--- config.mk ---
export PLATFORM = asap7
export DESIGN_NAME = flag_stack_reg
export DESIGN_NICKNAME = d
export VERILOG_FILES = /design/src/rtl/flag_stack_reg.sv
export SDC_FILE = /design/constraint.sdc
export NUM_CORES = 1
export LEC_CHECK = 0
export BUFFER_PORTS_ARGS = -buffer_cell BUFx2_ASAP7_75t_R
export CORE_MARGIN = 2
export CORE_UTILIZATION = 30
export CORNER = WC
export CTS_CLUSTER_DIAMETER = 15
export DETAILED_ROUTE_END_ITERATION = 16
export GPL_TIMING_DRIVEN = 0
export HOLD_SLACK_MARGIN = 8.0
export PLACE_DENSITY = 0.51
export SYNTH_ARGS = -nofsm -noshare
export SYNTH_HDL_FRONTEND = slang
export SYNTH_SLANG_ARGS = --single-unit
--- constraint.sdc ---
# times in ps, capacitances in fF
create_clock -name CLK -period 415 [get_ports CLK]
set_input_delay 0 -clock CLK [delete_from_list [all_inputs] [get_ports CLK]]
set_output_delay 0 -clock CLK [all_outputs]
set_load 1 [all_outputs]
--- src/rtl/flag_stack_reg.sv ---
// Status-flag register with per-bit write enables, sticky bits and a LIFO
// save/restore stack for call/interrupt entry and return.
module flag_stack_reg #(
  parameter int unsigned       NFLAGS      = 4,
  parameter int unsigned       DEPTH       = 4,
  parameter logic [NFLAGS-1:0] STICKY_MASK = '0
) (
  input  logic                       CLK,
  input  logic                       RST_N,
  input  logic [NFLAGS-1:0]          flagIn,
  input  logic [NFLAGS-1:0]          flagWrite,
  input  logic [NFLAGS-1:0]          clearFlags,
  input  logic                       push,
  input  logic                       pop,
  input  logic                       errClr,
  output logic [NFLAGS-1:0]          flagOut,
  output logic [$clog2(DEPTH+1)-1:0] depth,
  output logic                       empty,
  output logic                       full,
  output logic                       err
);

  localparam int unsigned DW = $clog2(DEPTH+1);

  logic [NFLAGS-1:0] flags;
  logic [NFLAGS-1:0] stack [DEPTH];
  logic [DW-1:0]     cnt;
  logic              err_q;

  logic [NFLAGS-1:0] merged;
  logic [NFLAGS-1:0] written;
  logic [NFLAGS-1:0] top;
  logic              is_empty;
  logic              is_full;
  logic              push_only;
  logic              pop_only;
  logic              exchange;
  logic              do_pop;
  logic              stack_we;
  logic              misuse;
  logic [DW-1:0]     wr_idx;

  always_comb begin
    merged = '0;
    for (int unsigned i = 0; i < NFLAGS; i++) begin
      if (STICKY_MASK[i])
        merged[i] = flags[i] | (flagWrite[i] & flagIn[i]);
      else
        merged[i] = flagWrite[i] ? flagIn[i] : flags[i];
    end
    written = merged & ~clearFlags;
  end

  // Stack is read by matching depth per entry so the index width never has
  // to agree with the array size.
  always_comb begin
    top = '0;
    for (int unsigned i = 0; i < DEPTH; i++) begin
      if (cnt == DW'(i + 1)) top = stack[i];
    end
  end

  always_comb begin
    is_empty  = (cnt == '0);
    is_full   = (cnt == DW'(DEPTH));
    push_only = push && !pop && !is_full;
    pop_only  = pop && !push && !is_empty;
    exchange  = push && pop && !is_empty;
    do_pop    = pop && !is_empty;
    stack_we  = push_only || exchange;
    wr_idx    = exchange ? (cnt - DW'(1)) : cnt;
    misuse    = (push && !pop && is_full) || (pop && is_empty);
  end

  always_ff @(posedge CLK or negedge RST_N) begin
    if (!RST_N) begin
      flags <= '0;
      cnt   <= '0;
      err_q <= 1'b0;
      for (int unsigned i = 0; i < DEPTH; i++) stack[i] <= '0;
    end else begin
      flags <= do_pop ? top : written;
      if (push_only)
        cnt <= cnt + DW'(1);
      else if (pop_only)
        cnt <= cnt - DW'(1);
      for (int unsigned i = 0; i < DEPTH; i++) begin
        if (stack_we && (wr_idx == DW'(i))) stack[i] <= flags;
      end
      err_q <= misuse | (err_q & ~errClr);
    end
  end

  assign flagOut = flags;
  assign depth   = cnt;
  assign empty   = is_empty;
  assign full    = is_full;
  assign err     = err_q;

endmodule

==> results of run 1 <==
[power breakdown]
part,total (mW),internal (mW),switching (mW)
Combinational,0.192,0.107,0.0854
Sequential,0.115,0.0946,0.0206
Clock,0.0247,0.00678,0.0179
Total,0.332,0.208,0.124
[area by class of cell]
class	instances	share of cell area (%)
Tie cell	24	3.487
Sequential cell	24	30.22
Clock buffer	3	0.7264
Tap cell	64	6.199
Clock inverter	1	0.2421
Multi-Input combinational cell	104	37.82
Inverter	28	4.504
Timing Repair Buffer	49	11.86
Buffer	11	4.939
[registers in the layout, indices dropped and copies added (netlist names)]
name	cells
stack	16
err	1
depth	3
flagOut	4
[cells by family (layout without fill, tap and decap cells)]
group	after synthesis	count (layout)	synth area share [%]
flops	24	24	38.93
buf+inv	39	92	12.16
compound gates	54	54	28.26
other cells	1	24	0.1871
simple gates	48	48	19.03
xor+xnor	2	2	1.435
[critical path, stage by stage (launching register included)]
cell and delay [ps]:
DFFASRHQNx1 118, BUFx12f 42, AND3x1 27, BUFx3 33, OR2x2 45, OA21x2 30
BUFx2 30, AOI21x1 17, BUFx2 28
[per-layer routing]
| metal | share of wire [%] | vias up | wire (um) |
|---|---|---|---|
| M1 | - | 680 | - |
| M2 | 41 | 933 | 213 |
| M3 | 49 | 55 | 254 |
| M4 | 5.4 | 23 | 28 |
| M5 | 4.8 | 0 | 25 |
| M6 | 0 | 0 | 0 |
| M7 | 0 | - | 0 |
[layout by cell type, fill, tap and decap left out, drive strengths merged, types with 8 or more instances in the layout]
cell / instances
AO21: 10
AO211: 8
BUF: 63
DFFASRHQN: 24
INV: 29
NAND2: 18
OA21: 27
OR3: 9
TIEHI: 24
[path summary, 6_finish.rpt]
path                                start         end  slack (ps)
worst max-delay path             depth[2]  flagOut[1]          29
worst min-delay path                 push    stack[1]          13
worst max register to register   depth[2]  flagOut[1]          29
worst min register to register  stack[11]   stack[11]         106
max in group asynchronous           RST_N    stack[0]         342
min in group asynchronous           RST_N         err          28
[metrics by stage]
stage / setup WS [ps] / cell area, um^2 / hold slack [ps]
final: 28.51 / 30.11 / 13.07
after floorplan: 90.88 / 24.38 / -28.25
after detailed placement: 69.87 / 27.99 / 17.75
after global placement: 67.33 / 27.99 / 17.03
after CTS: 26.31 / 30.11 / 10.28
after global routing: 18.87 / 30.11 / 9.749
[repair_timing]
action | CTS | global route
hold endpoints to repair | 40 | 0
hold buffers | 25 | 0
resized for setup | 0 | 0
setup endpoints to repair | 0 | 0
setup buffers | 0 | 0
==> reports/qor.csv, run 1 <==
metric;value;unit
outcome;finished, final reports clean;
gpl congestion;0.5343;
core area;75.58;um^2
I/O pins;27;
Non-Filler Instances;308;
area leader, netlist;DFFASRHQNx1;
clk sinks;24;
Worst-path clk slew;71;ps
Main synth FF type;DFFASRHQNx1;
PwrDens;11040;nW/um^2
RSZ-0062 raised after global routing;false;
share of the synthesized area in the top cell type;38.93;%
Crit Path Class;flip-flop to flip-flop;
vias in the first global route;1633;
Setup violations, final;0;
drt drc;0;
Syn Std Cell Area;23.37;um^2
most frequent cell after synthesis;OA21x2;
library cells used by synthesis;30;
num rows;32;
total power;0.3323;mW
Fillers;405;
Avg Cell Area, Syn;0.1391;um^2
fmax;2.587;GHz
worst slew pin tran;166.2;ps
gr busiest metal;M3;
Synth Instances;168;
Synth async-reset ratio;100.0;%
htree depth;1;
gr usage total;3.943;%
Vias/cell;5.490;
Avg WL per Cell;1.692;um
Peak supply drop;2.125;mV
Startpoint Class;flip-flop;
Core Util, Final;39.83;%
M3 Track Usage GR;8.318;%
chip height;12.83;um
Die Area;164.5;um^2
initial DRC count;37;
Yosys warning count;1;
min Tclk post-route;386.5;ps
first-pass GRT wire length;827;um
multi-input logic area;11.39;um^2
vias;1691;
dpl cells;279;
Slew Viols, Final;0;
M4 Track Usage GR;1.450;%
Nets;262;
max-cap violation count;0;
commonest cells in the synthesized netlist;27 x OA21x2, 24 x DFFASRHQNx1, 24 x INVx1;
dominant cells by area after synthesis;DFFASRHQNx1 39%, OA21x2 12%, AO211x2 8.0%, NAND2x1 6.4%, INVx1 4.5%;
clock skew;8.603;ps
Final Cycle Share;93.13;%
Crit Path Max Fanout;10;
# diodes;0;
Hold Crit Depth;5;
clock insertion delay at the later pin of the skew report;77;ps
sequential share of the synthesized area;38.93;%
Critical Path RT;474;ps
CTS tree;done;
number of buffers created by CTS;3;
DR pass1 iterations;2;
dpl hpwl;391.3;um
drt total wl;521;um
I/O Buffers;24;
Max Buffers Root-to-Sink;2;
FF-to-FF path depth;8;
Seq cells post-synth;24;
Die W;12.83;um
gr ovfl total;0;
largest net degree at the start of global routing;25;
Max-slew headroom;48.06;%
initial core utilization;30.92;%
Area Overhead vs Synth;28.82;%
Fin Setup TNS;0;ps
share of layout cells above drive strength 1;47.95;%
Clock Tree Root;BUFx2;
M2 Use GR;8.095;%
CP endpoint kind;flip-flop;
Reg area;9.098;um^2
Min-Delay Path Class;input port to flip-flop;
Leakage;296.3;nW
Final ANT Viol Nets;0;
Final Hold Fails;0;
Critical Path AT;445;ps
Note: power is estimated with default switching activity, not from simulation.
==> run 2, diff against run 1 <==
--- a/config.mk
+++ b/config.mk
@@ -13,7 +13,7 @@
 export DETAILED_ROUTE_END_ITERATION = 16
 export GPL_TIMING_DRIVEN = 0
 export HOLD_SLACK_MARGIN = 8.0
-export PLACE_DENSITY = 0.51
+export PLACE_DENSITY = 0.57
 export SYNTH_ARGS = -nofsm -noshare
 export SYNTH_HDL_FRONTEND = slang
 export SYNTH_SLANG_ARGS = --single-unit
==> run 2 against run 1 <==
  * Non-clock buffer count is 1 lower
  * Sequential power hardly changed
  * Clock skew is 0.93 ps lower
  * Wire length is 6.0% lower
  * Core utilization is 0.096 points lower
  * Worst setup slack worse by 1.2 ps
  * Critical path depth stayed put
  * Clock power is 3% lower
  * Sequential share of layout area is 0.073 points higher
  * Maximum frequency is 0.31% lower
  * Critical path type unchanged
  * Largest power group unchanged
==> reports/qor.csv, run 2 (synthesized netlist as in run 1, its figures left out) <==
metric;value;unit;change
vias in the first global route;1630;;-0.18%
Crit Path Max Fanout;10;;unchanged
Clock Tree Root;BUFx2;;
number of buffers created by CTS;3;;unchanged
P_sw;0.1219;mW;-1.5%
Die Area;164.5;um^2;unchanged
gr usage total;3.788;%;-0.16 points
Leakage;295.3;nW;-0.32%
gr ovfl total;0;;unchanged
Final ANT Viol Nets;0;;unchanged
I/O Buffers;24;;unchanged
combinational group share of total power;57.6;%;-0.3 points
largest net degree at the start of global routing;25;;unchanged
Peak supply drop;2.043;mV;-3.9%
CTS tree;done;;
share of power burned in registers;35.2;%;+0.5 points
Vias/cell;5.577;;+1.6%
M3 Track Usage GR;7.584;%;-0.73 points
chip height;12.83;um;unchanged
core area;75.58;um^2;unchanged
CP endpoint kind;flip-flop;;
min Tclk post-route;387.7;ps;+1.207 ps
Nets;261;;-0.38%
max FFs per register;16;;unchanged
outcome;finished, final reports clean;;
gr busiest metal;M2;;
Critical Path RT;467;ps;-7 ps
Crit Path Class;flip-flop to flip-flop;;
Min-Delay Path Class;input port to flip-flop;;
commonest non-fill, non-tap cell in the layout;BUFx2;;
I/O pins;27;;unchanged
largest reg by FF count;stack;;
worst slack at placement;71.93;ps;+2.061 ps
Critical Path AT;440;ps;-6 ps
initial core utilization;30.92;%;unchanged
fmax;2.579;GHz;-0.31%
num rows;32;;unchanged
Sw Share;36.91;%;-0.35 points
dpl hpwl;379.3;um;-3.1%
max-cap violation count;0;;unchanged
Worst-path clk slew;66;ps;-5 ps
clock insertion delay at the later pin of the skew report;76;ps;-2 ps
most frequent cells in the layout;51 x BUFx2, 27 x OA21x2, 24 x INVx1, 24 x DFFASRHQNx1, 24 x TIEHIx1;;
M2 Use GR;8.246;%;+0.15 points
DR pass1 iterations;2;;unchanged
Internal;0.2081;mW;about the same
share of layout cells above drive strength 1;47.74;%;-0.21 points
Clock power frac;7.2;%;-0.2 points
Final Hold Fails;0;;unchanged
Avg WL per Cell;1.596;um;-5.6%
Area Overhead vs Synth;28.51;%;
Final WS setup;27.31;ps;-1.207 ps
gpl congestion;0.5229;;-2.1%
clk sinks;24;;unchanged
Slew Viols, Final;0;;unchanged
dpl cells;279;;unchanged
drt drc;0;;unchanged
Die W;12.83;um;unchanged
# diodes;0;;unchanged
Max-slew headroom;48.33;%;+0.27 points
Setup violations, final;0;;unchanged
worst slew pin tran;165.3;ps;-0.8720 ps
initial DRC count;25;;-32%
Max Buffers Root-to-Sink;2;;unchanged
PwrDens;11000;nW/um^2;-0.37%
vias;1712;;+1.2%
Startpoint Class;flip-flop;;
drt total wl;490;um;-6.0%
clock skew;7.673;ps;-0.9297 ps
Fin Setup TNS;0;ps;unchanged
Non-Filler Instances;307;;-0.32%
htree depth;1;;unchanged
RSZ-0062 raised after global routing;false;;
M4 Track Usage GR;0.8456;%;-0.60 points
first-pass GRT wire length;794;um;-4.0%
Final Cycle Share;93.42;%;+0.29 points
-- run 2: final timing paths --
path,from,end,slack [ps],cells after the start
min in group asynchronous,RST_N,flagOut[0],28,5
worst max register to register,depth[2],flagOut[1],27,8
max in group asynchronous,RST_N,depth[2],337,5
worst min-delay path,pop,depth[2],12,5
worst max-delay path,depth[2],flagOut[1],27,8
worst min register to register,stack[6],stack[6],104,2
-- run 2: stage by stage --
step / instance area [um^2] / hold WS [ps] / power, mW / util, %
2_1_floorplan: 24.38 / -28.25 / 0.2664 / -
3_3_place_gp: 27.99 / 16.73 / 0.2995 / 37.04
3_5_place_dp: 27.99 / 17.48 / 0.3004 / 37.04
4_1_cts: 30.03 / 10.79 / 0.3333 / 39.74
5_1_grt: 30.03 / 9.533 / 0.3460 / 39.74
6_report: 30.03 / 12.30 / 0.3303 / 39.74
-- run 2: power by group through the flow --
| stage | logic (mW) | registers [mW] | clock network [mW] |
|---|---|---|---|
| floorplan | 0.153 | 0.113 | 0 |
| global placement | 0.182 | 0.118 | 0 |
| detailed placement | 0.182 | 0.118 | 0 |
| CTS | 0.192 | 0.116 | 0.0246 |
| global route | 0.201 | 0.118 | 0.0265 |
| finish | 0.190 | 0.116 | 0.0239 |
-- run 2: per-layer routing --
metal | share of wire, % | routed length [um]
M7 | 0 | 0
M6 | 0 | 0
M5 | 4.9 | 24
M4 | 7.1 | 35
M3 | 48 | 233
M2 | 40 | 197
-- run 2: repair_timing --
action,CTS,global route
hold buffers,24,0
setup buffers,0,0
resized for setup,0,0
endpoints found under the hold margin,40,0
-- run 2: area by class of cell --
cell class,count,area [um^2]
fillers,444,45.55
multi-input cells,104,11.39
flip-flops and latches,24,9.098
repair buffers,48,3.499
well taps,64,1.866
plain buffers,11,1.487
inverters,28,1.356
tie cells,24,1.050
clock buffers,3,0.2187
clock inverters,1,0.07290
-- run 2: critical path: stages, from the launching register on --
cell and delay (ps):
DFFASRHQNx1 117, BUFx12f 41, AND3x1 25, BUFx3 32, OR2x2 44, OA21x2 30
BUFx2 29, AOI21x1 16, BUFx2 27
==> run 3, diff against run 2 <==
--- a/config.mk
+++ b/config.mk
@@ -6,6 +6,8 @@
 export NUM_CORES = 1
 export LEC_CHECK = 0
 export BUFFER_PORTS_ARGS = -buffer_cell BUFx2_ASAP7_75t_R
+export CELL_PAD_IN_SITES_DETAIL_PLACEMENT = 0
+export CELL_PAD_IN_SITES_GLOBAL_PLACEMENT = 1
 export CORE_MARGIN = 2
 export CORE_UTILIZATION = 30
 export CORNER = WC
@@ -13,7 +15,8 @@
 export DETAILED_ROUTE_END_ITERATION = 16
 export GPL_TIMING_DRIVEN = 0
 export HOLD_SLACK_MARGIN = 8.0
-export PLACE_DENSITY = 0.57
+export PLACE_DENSITY = 0.66
+export SETUP_SLACK_MARGIN = 10.0
 export SYNTH_ARGS = -nofsm -noshare
 export SYNTH_HDL_FRONTEND = slang
 export SYNTH_SLANG_ARGS = --single-unit
==> run 3 against run 2 <==
  * Critical path depth did not move
  * Critical path type unchanged
  * Flip-flop and latch count did not move
  * Critical endpoint unchanged
  * Total power rose by 0.82%
  * Sequential share of layout area fell by 0.19 points
  * Worst setup slack got worse by 1.6 ps
  * Final cell count rose by 0.98%
==> reports/qor.csv, run 3 (synthesized netlist as in run 1, its figures left out) <==
metric;value;unit;change
Clock power frac;7.2;%;about the same
largest net degree at the start of global routing;25;;unchanged
max-cap violation count;0;;unchanged
Fin Setup TNS;0;ps;unchanged
fmax;2.569;GHz;-0.41%
CTS tree;done;;
vias;1766;;+3.2%
PwrDens;11020;nW/um^2;+0.19%
number of buffers created by CTS;3;;unchanged
Worst-path clk slew;68;ps;+3 ps
share of layout cells above drive strength 1;48.37;%;+0.64 points
dpl hpwl;390.9;um;+3.1%
Startpoint Class;flip-flop;;
Reg area;9.098;um^2;unchanged
htree depth;1;;unchanged
Final Cycle Share;93.81;%;+0.39 points
multi-input logic area;11.39;um^2;unchanged
core area;75.58;um^2;unchanged
Clock Tree Root;BUFx2;;
min Tclk post-route;389.3;ps;+1.614 ps
Max Buffers Root-to-Sink;2;;unchanged
gr ovfl total;0;;unchanged
max FFs per register;16;;unchanged
worst slack at placement;65.94;ps;-5.998 ps
Worst R2R Start;depth[2];;
gr usage total;3.973;%;+0.19 points
Crit Path Class;flip-flop to flip-flop;;
Internal;0.2089;mW;+0.37%
gpl congestion;0.5438;;+4.0%
Area Overhead vs Synth;29.32;%;
FF-to-FF setup slack;26;ps;-2 ps
chip height;12.83;um;unchanged
Leakage;297.8;nW;+0.85%
clock insertion delay at the later pin of the skew report;75;ps;about the same
FF-to-FF End;flagOut[1];;
Die W;12.83;um;unchanged
I/O Buffers;24;;unchanged
worst slew pin tran;168.1;ps;+2.747 ps
share of power burned in registers;34.6;%;-0.6 points
Max-slew headroom;47.48;%;-0.86 points
Slew Viols, Final;0;;unchanged
Peak supply drop;1.968;mV;-3.6%
clk sinks;24;;unchanged
dpl cells;279;;unchanged
initial DRC count;29;;+16%
crit path capture;flagOut[1];;
CP endpoint kind;flip-flop;;
initial core utilization;30.92;%;unchanged
P_sw;0.1239;mW;+1.6%
commonest non-fill, non-tap cell in the layout;BUFx2;;
Non-Filler Instances;310;;+0.98%
Final ANT Viol Nets;0;;unchanged
drt drc;0;;unchanged
Critical Path AT;439;ps;about the same
Final WS setup;25.69;ps;-1.614 ps
DR pass1 iterations;4;;+2
outcome;finished, final reports clean;;
Nets;264;;+1.1%
drt total wl;535;um;+9.2%
first-pass GRT wire length;832;um;+4.8%
Sw Share;37.19;%;+0.28 points
num rows;32;;unchanged
Avg WL per Cell;1.726;um;+8.1%
Min-Delay Path Class;input port to async pin;;
clock skew;8.855;ps;+1.182 ps
Die Area;164.5;um^2;unchanged
Fillers;425;;-4.3%
Critical Path RT;465;ps;-3 ps
Vias/cell;5.697;;+2.2%
largest reg by FF count;stack;;
I/O pins;27;;unchanged
CP startpoint;depth[2];;
Crit Path Max Fanout;7;;-3
Final Hold Fails;0;;unchanged
Post-DP Area;27.99;um^2;unchanged
FF-to-FF path depth;8;;unchanged
most frequent cells in the layout;54 x BUFx2, 27 x OA21x2, 24 x INVx1, 24 x DFFASRHQNx1, 24 x TIEHIx1;;
vias in the first global route;1618;;-0.74%
final instance area;30.22;um^2;+0.63%
total power;0.3330;mW;+0.82%
# diodes;0;;unchanged
RSZ-0062 raised after global routing;false;;
combinational group share of total power;58.2;%;+0.6 points
Setup violations, final;0;;unchanged
==> run 3: worst max-delay path, cell delays in order, from the launching register on <==
cell and delay (ps):
DFFASRHQNx1 106, BUFx12 48, AND3x1 27, BUFx3 33, OR2x2 44, OA21x2 30
BUFx2 29, AOI21x1 16, BUFx2 28
==> run 3: cell type report <==
type / count / area share, %
multi-input combinational: 104 / 37.67
clock buffer: 3 / 0.7236
tie: 24 / 3.473
sequential: 24 / 30.10
tap: 64 / 6.175
timing repair buffer: 51 / 12.30
inverter: 28 / 4.486
clock inverter: 1 / 0.2412
buffer: 11 / 4.824
==> run 3: through the flow <==
stage | util, % | hold WS [ps]
6_report | 39.99 | 9.555
3_5_place_dp | 37.04 | 17.46
2_1_floorplan | - | -28.25
5_1_grt | 39.99 | 9.674
4_1_cts | 39.74 | 8.326
3_3_place_gp | 37.04 | 17.02
==> run 3: worst min-delay path by stage <==
stage / start / to / cells after the start
2_1_floorplan: RST_N / depth[0] / 0
3_3_place_gp: errClr / err / 2
4_1_cts: RST_N / depth[2] / 4
3_5_place_dp: errClr / err / 2
6_report: RST_N / depth[2] / 4
5_1_grt: push / stack[0] / 5
==> run 3: repair_timing <==
item,4_1_cts,5_1_grt
resized for setup,0,1
setup endpoints to repair,0,2
setup buffers,0,3
hold endpoints to repair,40,0
hold buffers,24,0
==> run 3: power groups by stage <==
stage               clock [mW]  combinational [mW]  sequential [mW]
floorplan                    0               0.153            0.113
finish                  0.0238               0.194            0.115
global placement             0               0.184            0.118
global route            0.0259               0.205            0.118
CTS                     0.0247               0.194            0.116
detailed placement           0               0.184            0.117
==> run 3: metal layers <==
metal	wire length, um	up-vias	part of all wire, %	global-route usage [%]
M7	0	-	0	0
M6	0	0	0	0
M5	23	0	4.3	1.238
M4	46	23	8.6	1.498
M3	250	82	47	7.639
M2	214	977	40	8.960
M1	-	684	-	-
